## config.mk

```make
export PLATFORM = asap7
export DESIGN_NAME = quadrature_decoder
export DESIGN_NICKNAME = d
export VERILOG_FILES = /design/src/rtl/qdec_pkg.sv /design/src/rtl/qdec_glitch_filter.sv /design/src/rtl/quadrature_decoder.sv
export SDC_FILE = /design/constraint.sdc
export NUM_CORES = 1
export LEC_CHECK = 0
export BUFFER_PORTS_ARGS = -buffer_cell BUFx2_ASAP7_75t_R
export CAP_MARGIN = 20
export CORE_MARGIN = 1
export CORE_UTILIZATION = 45
export CORNER = TC
export DETAILED_ROUTE_END_ITERATION = 7
export PLACE_DENSITY_LB_ADDON = 0.2
export SLEW_MARGIN = 20
export SYNTH_ARGS = -nofsm -noshare
export SYNTH_HDL_FRONTEND = slang
export SYNTH_SLANG_ARGS = --single-unit
```

## constraint.sdc

```tcl
# times in ps, capacitances in fF
create_clock -name clk -period 889 [get_ports clk]
set_input_delay 177.8 -clock clk [delete_from_list [all_inputs] [get_ports clk]]
set_output_delay 177.8 -clock clk [all_outputs]
set_load 2 [all_outputs]
```

## src/rtl/qdec_pkg.sv

```systemverilog
// rtl/qdec_pkg.sv - register map, FSM state types and STATUS bit layout for the quadrature decoder
package qdec_pkg;

  localparam logic [7:0] ADDR_POSITION   = 8'h00;
  localparam logic [7:0] ADDR_ERR_COUNT  = 8'h08;
  localparam logic [7:0] ADDR_FILTER_LEN = 8'h10;
  localparam logic [7:0] ADDR_STATUS     = 8'h18;

  localparam int STAT_STICKY = 0;
  localparam int STAT_DIR    = 1;
  localparam int STAT_A      = 2;
  localparam int STAT_B      = 3;

  typedef enum logic {R_IDLE, R_VALID} rd_state_t;
  typedef enum logic [1:0] {W_IDLE, W_DATA, W_RESP} wr_state_t;

endpackage

```

## src/rtl/qdec_glitch_filter.sv

```systemverilog
// rtl/qdec_glitch_filter.sv - per-channel synchroniser plus stability-count glitch filter
module qdec_glitch_filter #(
  parameter int SYNC_STAGES = 2
) (
  input  logic        clk,
  input  logic        reset_n,
  input  logic        din,
  input  logic [15:0] filt_len,
  input  logic        filt_restart,
  output logic        dout
);

  logic [SYNC_STAGES-1:0] sync_q;
  logic [15:0]            cnt_q;
  logic                   filt_q;
  logic                   synced;

  always_ff @(posedge clk) begin
    sync_q <= {sync_q[SYNC_STAGES-2:0], din};
  end

  assign synced = sync_q[SYNC_STAGES-1];

  // Count cycles the synced level differs from the accepted one; accept on the filt_len-th.
  always_ff @(posedge clk) begin
    if (!reset_n) begin
      filt_q <= synced;
      cnt_q  <= '0;
    end else if (filt_restart) begin
      cnt_q  <= '0;
    end else if (filt_len == 16'd0 || synced == filt_q) begin
      filt_q <= synced;
      cnt_q  <= '0;
    end else if (cnt_q == filt_len - 16'd1) begin
      filt_q <= synced;
      cnt_q  <= '0;
    end else begin
      cnt_q  <= cnt_q + 16'd1;
    end
  end

  assign dout = (filt_len == 16'd0) ? synced : filt_q;

endmodule

```

## src/rtl/quadrature_decoder.sv

```systemverilog
// rtl/quadrature_decoder.sv - x4 quadrature decoder with position/error counters and AXI-Lite register port
module quadrature_decoder
  import qdec_pkg::*;
#(
  parameter int SYNC_STAGES  = 2,
  parameter int FILT_RST_VAL = 4,
  parameter int ERR_CNT_W    = 32
) (
  input  logic        clk,
  input  logic        reset_n,
  input  logic        encoder_a,
  input  logic        encoder_b,
  output logic [63:0] position,
  output logic        direction,
  output logic        step,
  output logic        error,
  input  logic        cp_awvalid,
  output logic        cp_awready,
  input  logic [7:0]  cp_awaddr,
  input  logic        cp_wvalid,
  output logic        cp_wready,
  input  logic [63:0] cp_wdata,
  output logic        cp_bvalid,
  input  logic        cp_bready,
  output logic [1:0]  cp_bresp,
  input  logic        cp_arvalid,
  output logic        cp_arready,
  input  logic [7:0]  cp_araddr,
  output logic        cp_rvalid,
  input  logic        cp_rready,
  output logic [63:0] cp_rdata,
  output logic [1:0]  cp_rresp
);

  logic                 a_f, b_f, prev_a, prev_b, armed_q;
  logic [63:0]          pos_q, rd_mux, rdata_q;
  logic                 dir_q, step_q, err_q, sticky_q;
  logic [ERR_CNT_W-1:0] err_cnt_q;
  logic [15:0]          filt_len_q;
  logic [7:0]           awaddr_q;
  rd_state_t            rd_state, rd_next;
  wr_state_t            wr_state, wr_next;
  logic                 wr_en, wr_pos, wr_err, wr_flt, wr_stat;
  logic                 a_chg, b_chg, fwd, rev, illegal;
  logic                 unused_wdata;

  assign unused_wdata = ^cp_wdata[63:16];

  assign wr_en   = (wr_state == W_DATA) && cp_wvalid;
  assign wr_pos  = wr_en && (awaddr_q == ADDR_POSITION);
  assign wr_err  = wr_en && (awaddr_q == ADDR_ERR_COUNT);
  assign wr_flt  = wr_en && (awaddr_q == ADDR_FILTER_LEN);
  assign wr_stat = wr_en && (awaddr_q == ADDR_STATUS);

  qdec_glitch_filter #(.SYNC_STAGES(SYNC_STAGES)) u_filt_a (
    .clk(clk), .reset_n(reset_n), .din(encoder_a),
    .filt_len(filt_len_q), .filt_restart(wr_flt), .dout(a_f)
  );

  qdec_glitch_filter #(.SYNC_STAGES(SYNC_STAGES)) u_filt_b (
    .clk(clk), .reset_n(reset_n), .din(encoder_b),
    .filt_len(filt_len_q), .filt_restart(wr_flt), .dout(b_f)
  );

  // Forward moves: A takes the inverse of old B, or B takes the value of old A.
  assign a_chg   = a_f ^ prev_a;
  assign b_chg   = b_f ^ prev_b;
  assign fwd     = armed_q && ((a_chg && !b_chg && (a_f != prev_b)) ||
                               (b_chg && !a_chg && (b_f == prev_a)));
  assign rev     = armed_q && (a_chg ^ b_chg) && !fwd;
  assign illegal = armed_q && a_chg && b_chg;

  always_ff @(posedge clk) begin
    if (!reset_n) begin
      prev_a     <= a_f;
      prev_b     <= b_f;
      armed_q    <= 1'b0;
      pos_q      <= '0;
      dir_q      <= 1'b0;
      step_q     <= 1'b0;
      err_q      <= 1'b0;
      err_cnt_q  <= '0;
      sticky_q   <= 1'b0;
      filt_len_q <= 16'(FILT_RST_VAL);
    end else begin
      prev_a  <= a_f;
      prev_b  <= b_f;
      armed_q <= 1'b1;
      step_q  <= fwd || rev;
      err_q   <= illegal;
      if (fwd || rev) dir_q <= rev;
      if (wr_pos)      pos_q <= '0;
      else if (fwd)    pos_q <= pos_q + 64'd1;
      else if (rev)    pos_q <= pos_q - 64'd1;
      if (wr_err)                      err_cnt_q <= '0;
      else if (illegal && !(&err_cnt_q)) err_cnt_q <= err_cnt_q + 1'b1;
      if (wr_stat && cp_wdata[STAT_STICKY]) sticky_q <= 1'b0;
      else if (illegal)                     sticky_q <= 1'b1;
      if (wr_flt) filt_len_q <= cp_wdata[15:0];
    end
  end

  always_comb begin
    rd_mux = '0;
    case (cp_araddr)
      ADDR_POSITION:   rd_mux = pos_q;
      ADDR_ERR_COUNT:  rd_mux = 64'(err_cnt_q);
      ADDR_FILTER_LEN: rd_mux = 64'(filt_len_q);
      ADDR_STATUS: begin
        rd_mux[STAT_STICKY] = sticky_q;
        rd_mux[STAT_DIR]    = dir_q;
        rd_mux[STAT_A]      = a_f;
        rd_mux[STAT_B]      = b_f;
      end
      default: rd_mux = '0;
    endcase
  end

  always_ff @(posedge clk) begin
    if (!reset_n) begin
      rd_state <= R_IDLE;
      wr_state <= W_IDLE;
      rdata_q  <= '0;
      awaddr_q <= '0;
    end else begin
      rd_state <= rd_next;
      wr_state <= wr_next;
      if (rd_state == R_IDLE && cp_arvalid) rdata_q  <= rd_mux;
      if (wr_state == W_IDLE && cp_awvalid) awaddr_q <= cp_awaddr;
    end
  end

  always_comb begin
    rd_next = rd_state;
    case (rd_state)
      R_IDLE:  if (cp_arvalid) rd_next = R_VALID;
      R_VALID: if (cp_rready)  rd_next = R_IDLE;
      default: rd_next = R_IDLE;
    endcase
  end

  always_comb begin
    wr_next = wr_state;
    case (wr_state)
      W_IDLE:  if (cp_awvalid) wr_next = W_DATA;
      W_DATA:  if (cp_wvalid)  wr_next = W_RESP;
      W_RESP:  if (cp_bready)  wr_next = W_IDLE;
      default: wr_next = W_IDLE;
    endcase
  end

  assign position   = pos_q;
  assign direction  = dir_q;
  assign step       = step_q;
  assign error      = err_q;
  assign cp_awready = 1'b1;
  assign cp_arready = 1'b1;
  assign cp_wready  = (wr_state == W_DATA);
  assign cp_bvalid  = (wr_state == W_RESP);
  assign cp_rvalid  = (rd_state == R_VALID);
  assign cp_rdata   = rdata_q;
  assign cp_bresp   = 2'b00;
  assign cp_rresp   = 2'b00;

endmodule

```

# Yosys cells after proc, flatten, opt, wreduce, memory -nomap -nowiden
# Cells that the tools add are included.
[op_classes] mux=22 mul=0 add_sub_neg=6 n_shift=0 reduce_logical=40 n_bitwise=5 n_lt_le_gt_ge=0 div=0 eq_ne=20
[ops] cell="case mux 60 bit (3 select lines)" count=1
[ops] cell="two-way mux 64 bit" count=2
[ops] cell="adder 64 x 1 -> 64 bit (second input constant)" count=1
[ops] cell="subtractor 64 x 1 -> 64 bit (second input constant)" count=1
[ops] cell="adder 16 x 1 -> 16 bit (second input constant)" count=2
[ops] cell="adder 32 x 1 -> 32 bit (second input constant)" count=1
[ops] cell="equality test 16 bit" count=2
[ops] cell="equality test 8 x 5 -> 1 bit (second input constant)" count=4
[ops] cell="AND reduction 32 bit" count=1
[ops] cell="logical AND 1 bit" count=18
[ops] cell="equality test 8 x 4 -> 1 bit (second input constant)" count=2
[ops] cell="logical NOT 16 bit" count=1
[ops] cell="logical NOT 8 bit" count=2
[ops] cell="case mux 4 bit (4 select lines)" count=1
[ops] cell="subtractor 16 x 1 -> 16 bit (second input constant)" count=1
[ops] cell="two-way mux 1 bit" count=13
[ops] cell="OR reduction 4 bit" count=2
[ops] cell="two-way mux 2 bit" count=3
[ops] cell="inequality test 2 bit (second input constant)" count=3
[ops] cell="inequality test 3 x 1 -> 1 bit (second input constant)" count=2
[ops] cell="case mux 2 bit (3 select lines)" count=1
[ops] cell="OR reduction 2 bit" count=3
[ops] cell="logical NOT 1 bit" count=4
[ops] cell="logical OR 1 bit" count=4
[ops] cell="12 further kinds" count=18
[totals] wordCells=113 reg_bits=232 mem_bits_ro=0 inputBits=89 ramBits=0 memories=0 output_inout_bits=140 latchBits=0

# Longest topological paths before layout
# Gate-level depths: netlist of run 1.
[logic_depth] depth_word=12 ltp_mapped=20 depth_no_buf=15

# Cells and area by module
# Synthesis of run 1 repeated with hierarchy kept, for this count alone.
[unflattened] cells_unflattened=2027 hier_area_um2=238.266
[modules_own_cells] mod="quadrature_decoder" instances=1 area_each_um2=198.055 cells_per_inst=1713 seq_area_each_um2=56.570
[modules_own_cells] mod="qdec_glitch_filter" instances=2 area_each_um2=20.106 cells_per_inst=157 seq_area_each_um2=5.540

# Least setup slack after synthesis of run 1
# OpenSTA, ideal clock, no wires.
[synth_timing] kind="reg-to-reg" start="register filt_len_q[2]" end="register pos_q[54] (netlist: position[54])" synth_period_minus_slack_ps=731.0 setup_slack_ps=158.0 arrival_time_ps=711.7 stages_incl_launch_ff=21 setup_time_ps=19.4 required_ps=869.6 n_path_buf=5 cell_sequence="DFFHQNx1 > BUFx6f > AND5x2 > AND5x2 > OA211x2 > OR2x2 > AND2x2 > INVx1 > BUFx2 > BUFx2 > BUFx2 > BUFx2 > FAx1 > AND4x1 > AO21x1 > AO22x1 > AO221x1 > AO211x2 > AND3x1 > OA211x2 > AO21x1"
[synth_between] elab_chain_len=11 elab_cells_between_ends=21 cone_classes="eq/ne: 2; mux: 3; bitwise: 3; reduce/logical: 13"
[synth_rtl] item="start: declaration" line="quadrature_decoder.sv:39" rtl="logic [15:0] filt_len_q;"
[synth_rtl] item="start signal: assignment" line="quadrature_decoder.sv:84" rtl="filt_len_q <= 16'(FILT_RST_VAL);"
[synth_rtl] item="start signal: assignment" line="quadrature_decoder.sv:99" rtl="if (wr_flt) filt_len_q <= cp_wdata[15:0];"
[synth_rtl] item="logical NOT 16 bit *" line="qdec_glitch_filter.sv:42" rtl="assign dout = (filt_len == 16'd0) ? synced : filt_q;"
[synth_rtl] item="two-way mux 1 bit" line="qdec_glitch_filter.sv:42"
[synth_rtl] item="XOR 1 bit (on tied branches)" line="quadrature_decoder.sv:67, quadrature_decoder.sv:66"
[synth_rtl] item="logical NOT 1 bit (on tied branches)" line="quadrature_decoder.sv:68, quadrature_decoder.sv:69"
[synth_rtl] item="logical AND 1 bit (on tied branches) (2 in series)" line="quadrature_decoder.sv:68, quadrature_decoder.sv:69"
[synth_rtl] item="logical OR 1 bit" line="quadrature_decoder.sv:68" rtl="assign fwd = armed_q && ((a_chg && !b_chg && (a_f != prev_b)) ||"
[synth_rtl] item="logical AND 1 bit" line="quadrature_decoder.sv:68"
[synth_rtl] item="logical NOT 1 bit" line="quadrature_decoder.sv:70" rtl="assign rev = armed_q && (a_chg ^ b_chg) && !fwd;"
[synth_rtl] item="logical AND 1 bit" line="quadrature_decoder.sv:70"
[synth_rtl] item="nonzero test 2 bit (no source line)"
[synth_rtl] item="end signal: assignment" line="quadrature_decoder.sv:93" rtl="else if (fwd) pos_q <= pos_q + 64'd1;"
[synth_rtl] item="end signal: assignment" line="quadrature_decoder.sv:94" rtl="else if (rev) pos_q <= pos_q - 64'd1;"
[synth_rtl] item="end: declaration" line="quadrature_decoder.sv:36" rtl="logic [63:0] pos_q, rd_mux, rdata_q;"
# Mark *: on every way between the ends. The rest lies on a longest branch, timed or not.
# A chain may end at the register's enable or synchronous reset.

# Final worst setup path of run 1
[layout_timing] start="register filt_len_q[1]" end="register pos_q[48] (netlist: position[48])"
# The elaborated chain is that of the path after synthesis.

==> flow_summary.json, run 1 <==
{
  "status": "completed",
  "path_max_fanout": 110,
  "nets": 2190,
  "grt_pass1_wl_microns": 9450,
  "yosys.area.top_type_share_pct": 27.7,
  "regArea_sq_um": 67.7,
  "fillers": 2891,
  "finalClockSkew_ps": 8.50,
  "drive_above_1_share_pct": 32.7,
  "num_rows": 86,
  "htreeDepth": 1,
  "routedWlPerCell_microns": 2.75,
  "synth_area_sq_um": 244,
  "vias_per_cell": 8.51,
  "diodes": 0,
  "ys_types": 43,
  "ant_nets": 0,
  "totalWireLength_microns": 6270,
  "io_pins": 229,
  "grt_usage_pct": 11.3,
  "die_y_microns": 25.3,
  "clock_sinks": 232,
  "grt_pass1_vias": 17400,
  "multi_input_area_sq_um": 155,
  "slew_headroom_pct": 22.0,
  "async_flop_share_pct": 0,
  "min_period_ps": 729,
  "path_clk_slew_ps": 17,
  "ctsResizeCount": 0,
  "vias": 19400,
  "worstSetupStartpointType": "register",
  "area_growth_pct": 5.14,
  "grt_max_degree": 111,
  "finalSetupViolCount": 0,
  "arrival_ps": 799,
  "final_area_sq_um": 257,
  "reg2reg_slack_ps": 160,
  "rr_worst_depth": 13,
  "dieArea_sq_um": 640,
  "critPathKind": "reg -> reg",
  "numPortBuffers": 174,
  "globalplace.congestion": 0.599,
  "setup_tns_ps": 0,
  "placed_area_sq_um": 250,
  "yosys_warnings": 1,
  "worst_pin_slew_ps": 249,
  "r2r_start": "filt_len_q[1]$_SDFFE_PN0P_",
  "p_per_area_mw_per_mm2": 9100,
  "route.m4.wl_microns": 539,
  "cp_data_required_time_ps": 959,
  "hp-start": "u_filt_a.sync_q[0]$_DFF_P_",
  "syn_area_per_cell_sq_um": 0.118,
  "dr_wl_m3_microns": 3120,
  "synth_top_cell_by_area": "DFFHQNx1",
  "wl_m2_microns": 2460,
  "finalCritPeriodShare_pct": 82.0,
  "ys_seq_area_share_pct": 27.7,
  "regToRegEndpoint": "position[48]$_SDFFE_PP0P_",
  "die_x_microns": 25.3,
  "core-area_sq_um": 540,
  "max_freq_mhz": 1370,
  "rsz0062_at_grt": "false",
  "start_util_pct": 45.2,
  "hold_buffers": 0,
  "syn_inst": 2072,
  "hold_end": "u_filt_a.sync_q[1]$_DFF_P_",
  "cts_max_path_buffers": 3,
  "hpwl_microns": 4550,
  "drt_iter0_drc": 511,
  "hp-class": "reg -> reg",
  "synth_flop_cell": "DFFHQNx1",
  "ys_ff_latch": 232,
  "gr-total-overflow": 0,
  "slew_viol_final": 0,
  "numCtsBuffers": 16,
  "cts_tree": "built",
  "irDropWorstVdd_mv": 3.36,
  "worstSkewPairLatency_ps": 87,
  "synth_area_leaders": "DFFHQNx1, OR3x1, BUFx2, NAND2x1, OA211x2",
  "min_path_cells": 1,
  "drv_cap": 0,
  "leakage_uw": 0.237,
  "drc_errors": 0,
  "cp-end-kind": "register",
  "first_pass_iters": 4,
  "hold_violations": 0,
  "cts_setup_buffers": 0,
  "cts_root_buf": "BUFx8"
}
==> state kept, by name (all words and copies together) (netlist names) <==
signal           count
armed_q              1
awaddr_q             8
cp_rdata            64
cp_rvalid            1
direction            1
err_cnt_q           32
error                1
filt_len_q          16
position            64
prev_a               1
prev_b               1
step                 1
sticky_q             1
u_filt_a.cnt_q      16
u_filt_a.filt_q      1
u_filt_a.sync_q      2
u_filt_b.cnt_q      16
u_filt_b.filt_q      1
u_filt_b.sync_q      2
wr_state             2
==> cell families (layout without fill, tap and decap cells) <==
kind of cell	after synthesis	count (layout)	synth area share [%]
AO/OA/AOI/OAI	534	534	25.0
XOR/XNOR	98	98	6.43
adder cells (fa/ha/maj)	1	1	0.0835
buffers and inverters	376	410	9.01
flip-flops	232	232	27.7
other	2	6	0.0358
AND/OR/NAND/NOR	829	829	31.7
==> worst max path at each step <==
| stage | from | endpoint | slack (ps) | depth (start not counted) |
|---|---|---|---|---|
| after floorplan | filt_len_q[2]$_SDFFE_PN1P_ | position[54]$_SDFFE_PP0P_ | 158 | 20 |
| after global placement | filt_len_q[1]$_SDFFE_PN0P_ | position[54]$_SDFFE_PP0P_ | 178 | 15 |
| after detailed placement | filt_len_q[1]$_SDFFE_PN0P_ | position[54]$_SDFFE_PP0P_ | 173 | 15 |
| after CTS | filt_len_q[1]$_SDFFE_PN0P_ | position[54]$_SDFFE_PP0P_ | 173 | 15 |
| after global routing | filt_len_q[1]$_SDFFE_PN0P_ | position[54]$_SDFFE_PP0P_ | 146 | 15 |
| final | filt_len_q[1]$_SDFFE_PN0P_ | position[48]$_SDFFE_PP0P_ | 160 | 13 |
==> metal layers <==
metal  global-route usage (%)  part of all wire, %  up-vias
M2                       26.7                   39    10700
M4                       2.09                  8.6      164
M7                          0                    0        -
M6                          0                    0        0
M5                       1.98                  2.4        0
M3                       23.9                   50     1197
M1                          -                    -     7374
==> cell usage in the layout, fill, tap and decap left out, types with 18 or more instances in the layout <==
cell type,Yosys,routed
INVx1,194,192
OA211x2,96,96
AOI22x1,18,18
OR4x1,66,66
NAND2x1,128,128
AND4x1,75,75
AO22x1,27,27
OAI21x1,80,80
AOI21x1,34,34
OA21x2,107,107
AO21x1,113,113
AND3x1,117,117
OR5x1,24,24
DFFHQNx1,232,232
OR2x2,38,38
AND5x1,18,18
AND2x2,107,107
OR3x1,155,155
XOR2x2,34,34
NOR2x1,79,79
XNOR2x2,64,64
BUFx2,172,175
==> synthesized netlist by cell type (all sizes together) (7+ instances only) <==
library cell and count:
OA21 107, OR3 155, AOI21 34, XOR2 34, BUF 182, AO32 9, OAI21 80, OR2 38
NAND3 9, AND5 20, OR5 24, OAI22 8, AO22 27, INV 194, AO221 15, AND4 75
AOI22 18, AO21 113, AND2 107, AND3 120, XNOR2 64, OA211 96, DFFHQN 232, NOR3 7
NOR2 80, OR4 66, NAND2 128
==> through the flow <==
step,setup WS [ps],hold WS [ps],utilization (%),cells,power (uW)
5_1_grt,146,44.1,47.5,2282,2410
2_1_floorplan,158,42.4,-,2076,1850
4_1_cts,173,43.6,47.5,2282,2320
3_5_place_dp,173,43.8,46.3,2254,2050
6_report,160,40.5,47.5,2282,2340
3_3_place_gp,178,44.0,46.3,2254,2040
==> where the power goes <==
group          internal [uW]  switching, uW  leakage, uW
Combinational            728            823        0.176
Sequential               388            124       0.0514
Clock                    153            123       0.0104
Total                   1270           1070        0.237
==> cell type report <==
class                           count  share of cell area [%]
Sequential cell                   232                    26.3
Clock buffer                       24                    2.48
Timing Repair Buffer              188                    5.46
Tie cell                            6                   0.102
Clock inverter                      4                   0.176
Tap cell                          172                    1.95
Inverter                          194                    3.32
Multi-Input combinational cell   1462                    60.2
==> worst max-delay path, cell delays in order, from the launching register on <==
cell	delay (ps)
DFFHQNx1	88
AND5x2	58
AND5x2	61
OA211x2	42
OR2x2	80
AND2x2	42
INVx3	14
BUFx6f	46
NAND2x1	64
AO21x1	48
AO21x1	30
AND5x1	48
OA211x2	31
AO21x1	16
No activity file was read; power rests on OpenSTA's default activity.
==> inputs of run 2 (changes only) <==
==> constraint.sdc (replaced) <==
# times in ps, capacitances in fF
create_clock -name clk -period 715 [get_ports clk]
set_input_delay 143 -clock clk [delete_from_list [all_inputs] [get_ports clk]]
set_output_delay 143 -clock clk [all_outputs]
set_load 2 [all_outputs]
==> run 2 against run 1 <==
Compared with the run above:
- global-route usage about the same
- wire length grew 0.56%
- final cell count rose by 0.18%
- critical path depth grew 1
- utilization grew 0.30 points
- register-to-register slack worse by 110 ps
- clock skew rose by 0.52 ps
- die area unchanged
- combinational power grew 25%
- largest power group unchanged
==> flow_summary.json, run 2 (synthesis results as in run 1) <==
{
  "status": "completed",
  "hold_violations": 0,
  "dieArea_sq_um": 640,
  "vias": 19500,
  "globalplace.congestion": 0.617,
  "p_seq_share_pct": 21.7,
  "grt_usage_pct": 11.3,
  "layout_common_cells": "DFFHQNx1, INVx1, BUFx2",
  "numCtsBuffers": 16,
  "critPathKind": "reg -> reg",
  "start_util_pct": 45.2,
  "drt_iter0_drc": 538,
  "worstPathBufferInverterCount": 1,
  "area_growth_pct": 5.79,
  "slew_headroom_pct": 27.1,
  "min_period_ps": 668,
  "path_max_fanout": 16,
  "setup_tns_ps": 0,
  "io_pins": 229,
  "final_common_cell": "DFFHQNx1",
  "wl_m2_microns": 2470,
  "rr_worst_depth": 14,
  "slew_viol_final": 0,
  "path_depth": 14,
  "hold_buffers": 0,
  "highest_layer": "M7",
  "placed_cells": 2260,
  "fin_cells": 2286,
  "timing.hold.ws_ps": 42.6,
  "finalCritPeriodShare_pct": 93.4,
  "num_rows": 86,
  "drv_cap": 0,
  "ant_nets": 0,
  "finalClockSkew_ps": 9.02,
  "critPathMaxStageDelay_ps": 80,
  "worstSetupStartpointType": "register",
  "grt_pass1_wl_microns": 9430,
  "regToRegEndpoint": "position[56]$_SDFFE_PP0P_",
  "drive_above_1_share_pct": 32.9,
  "path_clk_slew_ps": 17,
  "first_pass_iters": 4,
  "dr_wl_m3_microns": 3120,
  "reg2reg_slack_ps": 47,
  "cp-end-kind": "register",
  "cts_tree": "built",
  "leakage_uw": 0.240,
  "grt_max_degree": 100,
  "pwr-share-clk_pct": 12.5,
  "cts_root_buf": "BUFx8",
  "routedWlPerCell_microns": 2.76,
  "diodes": 0,
  "clock_sinks": 232,
  "totalWireLength_microns": 6310,
  "internal_power_uw": 1600,
  "core-area_sq_um": 540,
  "hp-class": "reg -> reg",
  "irDropWorstVdd_mv": 4.11,
  "cp-endpoint": "position[56]$_SDFFE_PP0P_",
  "p_sw_uw": 1330,
  "drc_errors": 0,
  "critPathTopFamily": "compound AO/OA/AOI/OAI gates",
  "numPortBuffers": 174,
  "cp_data_required_time_ps": 797,
  "path_cells": "AND5x2, AND5x2, OA211x2, NOR2x1, AND2x2, INVx3, FAx1, OA211x2, AO221x1, AO21x1, AO21x1, OA211x2, OA211x2, AO21x1",
  "cp_slowest_cell": "DFFHQNx1",
  "r2r_start": "filt_len_q[2]$_SDFFE_PN1P_",
  "nets": 2196,
  "die_y_microns": 25.3,
  "rsz0062_at_grt": "false",
  "cts_max_path_buffers": 3,
  "route.m4.wl_microns": 525,
  "path_common_cell": "OA211x2",
  "ctsResizeCount": 0,
  "die_x_microns": 25.3,
  "switching_share_pct": 45.3,
  "startpoint": "filt_len_q[2]$_SDFFE_PN1P_",
  "cts_setup_buffers": 0,
  "finalSetupViolCount": 0,
  "post-route-util_pct": 47.8,
  "p_per_area_mw_per_mm2": 11400,
  "worst_pin_slew_ps": 233,
  "pwr-share-comb_pct": 65.8,
  "worstSkewPairLatency_ps": 88,
  "htreeDepth": 1,
  "gr-total-overflow": 0,
  "hpwl_microns": 4600,
  "arrival_ps": 750,
  "grt_pass1_vias": 17300,
  "vias_per_cell": 8.51,
  "max_freq_mhz": 1500
}
run 2: final cells by class:
type	count	area [sq um]
clock buffer	23	7.09
inverter	194	8.53
multi-input combinational	1462	155
clock inverter	3	0.583
tie	6	0.262
tap	172	5.02
fill	2840	282
sequential	232	67.7
timing repair buffer	194	14.8
run 2: worst register-to-register path: stages (launching register included):
cell and delay, ps:
DFFHQNx1 80, AND5x2 57, AND5x2 55, OA211x2 40
NOR2x1 35, AND2x2 40, INVx3 26, FAx1 44
OA211x2 52, AO221x1 44, AO21x1 44, AO21x1 45
OA211x2 44, OA211x2 33, AO21x1 24
run 2: power by group through the flow:
stage          clock network (uW)  registers (uW)  logic [uW]
2_1_floorplan                   0             524        1780
3_3_place_gp                    0             646        1890
3_5_place_dp                    0             647        1900
4_1_cts                       372             634        1910
5_1_grt                       383             641        2000
6_report                      368             636        1930
run 2: metrics by stage:
stage / area [sq um] / total power [uW] / setup WS [ps]
after floorplan: 245 / 2300 / 3.83
after global placement: 251 / 2540 / 59.4
after detailed placement: 251 / 2550 / 57.8
after CTS: 258 / 2920 / 54.0
after global routing: 258 / 3020 / 26.2
final: 258 / 2930 / 47.3
run 2: metal layers:
layer,vias up,GRT usage [%]
M6,2,0
M2,10800,26.6
M1,7384,-
M4,175,2.17
M5,2,2.15
M7,-,0.148
M3,1110,23.6
run 2: worst min-delay path by stage:
stage | from | end | slack, ps | depth (start not counted)
3_5_place_dp | u_filt_b.sync_q[0]$_DFF_P_ | u_filt_b.sync_q[1]$_DFF_P_ | 43 | 1
3_3_place_gp | u_filt_b.sync_q[0]$_DFF_P_ | u_filt_b.sync_q[1]$_DFF_P_ | 44 | 1
5_1_grt | u_filt_b.sync_q[0]$_DFF_P_ | u_filt_b.sync_q[1]$_DFF_P_ | 42 | 1
6_report | u_filt_b.sync_q[0]$_DFF_P_ | u_filt_b.sync_q[1]$_DFF_P_ | 43 | 1
4_1_cts | u_filt_b.sync_q[0]$_DFF_P_ | u_filt_b.sync_q[1]$_DFF_P_ | 43 | 1
2_1_floorplan | u_filt_a.sync_q[0]$_DFF_P_ | u_filt_a.sync_q[1]$_DFF_P_ | 42 | 1
==> inputs of run 3 (changes only) <==
--- a/config.mk
+++ b/config.mk
@@ -10,6 +10,7 @@
 export CORE_MARGIN = 1
 export CORE_UTILIZATION = 45
 export CORNER = TC
+export CTS_BUF_LIST = BUFx16f_ASAP7_75t_R
 export DETAILED_ROUTE_END_ITERATION = 7
 export PLACE_DENSITY_LB_ADDON = 0.2
 export SLEW_MARGIN = 20
==> run 3 against run 2 <==
Compared with the run above:
- hold slack worse by 0.42 ps
- clock-buffer cell count fell by 2
- largest power group unchanged
- utilization about the same
- clock skew decreased by 0.79 ps
- maximum frequency rose by 0.18%
- register-to-register slack about the same
- sequential share of layout area hardly changed
- setup slack improved by 1.2 ps
- sequential power about the same
- critical endpoint unchanged
- clock power fell by 2%
==> flow_summary.json, run 3 (synthesis results as in run 1) <==
{
  "numCtsBuffers": 16,
  "wl_m2_microns": 2490,
  "gr-total-overflow": 0,
  "nets": 2196,
  "drv_cap": 0,
  "critPathMaxStageDelay_ps": 80,
  "cts_root_buf": "BUFx16f",
  "leakage_uw": 0.240,
  "path_common_cell": "OA211x2",
  "area_growth_pct": 5.70,
  "totalWireLength_microns": 6290,
  "first_pass_iters": 6,
  "status": "completed",
  "grt_pass1_wl_microns": 9420,
  "setup_tns_ps": 0,
  "worst_pin_slew_ps": 234,
  "p_seq_share_pct": 21.8,
  "fin_cells": 2286,
  "path_cells": "AND5x2, AND5x2, OA211x2, NOR2x1, AND2x2, INVx3, FAx1, OA211x2, AO221x1, AO21x1, AO21x1, OA211x2, OA211x2, AO21x1",
  "die_y_microns": 25.3,
  "path_clk_slew_ps": 17,
  "grt_pass1_vias": 17300,
  "internal_power_uw": 1590,
  "drc_errors": 0,
  "numPortBuffers": 174,
  "rr_worst_depth": 14,
  "cp_slowest_cell": "DFFHQNx1",
  "arrival_ps": 734,
  "pwr-share-comb_pct": 65.9,
  "num_rows": 86,
  "core-area_sq_um": 540,
  "p_sw_uw": 1330,
  "clock_sinks": 232,
  "finalClockSkew_ps": 8.22,
  "cp-end-kind": "register",
  "drive_above_1_share_pct": 32.9,
  "placed_cells": 2260,
  "rsz0062_at_grt": "false",
  "worstSetupStartpointType": "register",
  "min_period_ps": 666,
  "grt_usage_pct": 11.3,
  "io_pins": 229,
  "power_uw": 2920,
  "drt_iter0_drc": 510,
  "ant_nets": 0,
  "p_per_area_mw_per_mm2": 11300,
  "cts_setup_buffers": 0,
  "worstSkewPairLatency_ps": 74,
  "diodes": 0,
  "dieArea_sq_um": 640,
  "vias_per_cell": 8.54,
  "ctsResizeCount": 0,
  "slew_viol_final": 0,
  "min_path_cells": 1,
  "start_util_pct": 45.2,
  "layout_common_cells": "DFFHQNx1, INVx1, BUFx2",
  "htreeDepth": 1,
  "switching_share_pct": 45.5,
  "hold_buffers": 0,
  "final_area_sq_um": 258,
  "routedWlPerCell_microns": 2.75,
  "cp_data_required_time_ps": 782,
  "path_max_fanout": 16,
  "vias": 19500,
  "cts_max_path_buffers": 3,
  "globalplace.congestion": 0.617,
  "pwr-share-clk_pct": 12.3,
  "final_common_cell": "DFFHQNx1",
  "cts_tree": "built",
  "hp-class": "reg -> reg",
  "max_freq_mhz": 1500,
  "critPathKind": "reg -> reg",
  "finalCritPeriodShare_pct": 93.2,
  "fillers": 2838,
  "die_x_microns": 25.3,
  "hold_violations": 0,
  "hpwl_microns": 4600,
  "dr_wl_m3_microns": 3110,
  "slew_headroom_pct": 26.7,
  "route.m4.wl_microns": 514,
  "grt_max_degree": 100,
  "finalSetupViolCount": 0,
  "placed_area_sq_um": 251,
  "irDropWorstVdd_mv": 3.96
}
==> run 3: path summary, 6_finish.rpt <==
kind                                    from                          to  slack [ps]
hold reg to reg   u_filt_b.sync_q[0]$_DFF_P_  u_filt_b.sync_q[1]$_DFF_P_          42
setup / recovery  filt_len_q[2]$_SDFFE_PN1P_   position[56]$_SDFFE_PP0P_          49
setup reg to reg  filt_len_q[2]$_SDFFE_PN1P_   position[56]$_SDFFE_PP0P_          49
hold / removal    u_filt_b.sync_q[0]$_DFF_P_  u_filt_b.sync_q[1]$_DFF_P_          42
==> run 3: layer usage <==
metal,share of wire [%],global-route usage [%],vias to the layer above
M2,40,26.6,10900
M7,0.14,0.148,-
M6,0,0,2
M1,-,-,7384
M3,49,23.5,1111
M5,2.8,2.13,2
M4,8.2,2.18,171
==> run 3: worst max-delay path, delay by kind of cell (launching register included) <==
| kind | cells | cell delay, ps |
|---|---|---|
| fa+ha+maj | 1 | 42 |
| compound gates | 8 | 320 |
| flops | 1 | 80 |
| simple gates | 4 | 184 |
| buf+inv | 1 | 25 |
==> run 3: power by group through the flow <==
stage	Clock [uW]	Sequential (uW)	Combinational, uW
final	360	636	1930
after global routing	375	641	2000
after CTS	364	634	1910
after detailed placement	0	647	1900
after global placement	0	646	1890
after floorplan	0	524	1780
==> run 3: cell type report <==
| type | instances | area, sq um | area share [%] |
|---|---|---|---|
| Sequential cell | 232 | 67.7 | 26.2 |
| Clock buffer | 21 | 6.74 | 2.61 |
| Multi-Input combinational cell | 1462 | 155 | 59.9 |
| Inverter | 194 | 8.53 | 3.30 |
| Timing Repair Buffer | 194 | 14.8 | 5.72 |
| Clock inverter | 5 | 0.700 | 0.271 |
| Tap cell | 172 | 5.02 | 1.94 |
| Tie cell | 6 | 0.262 | 0.102 |
==> run 3: per-stage QoR <==
step                      utilization (%)  setup slack (ps)  hold slack, ps
after floorplan                         -              3.83            42.4
after detailed placement             46.4              57.8            43.4
after global placement               46.4              59.4            44.0
after CTS                            47.8              55.1            43.4
after global routing                 47.8              26.5            42.1
final                                47.8              48.5            42.1
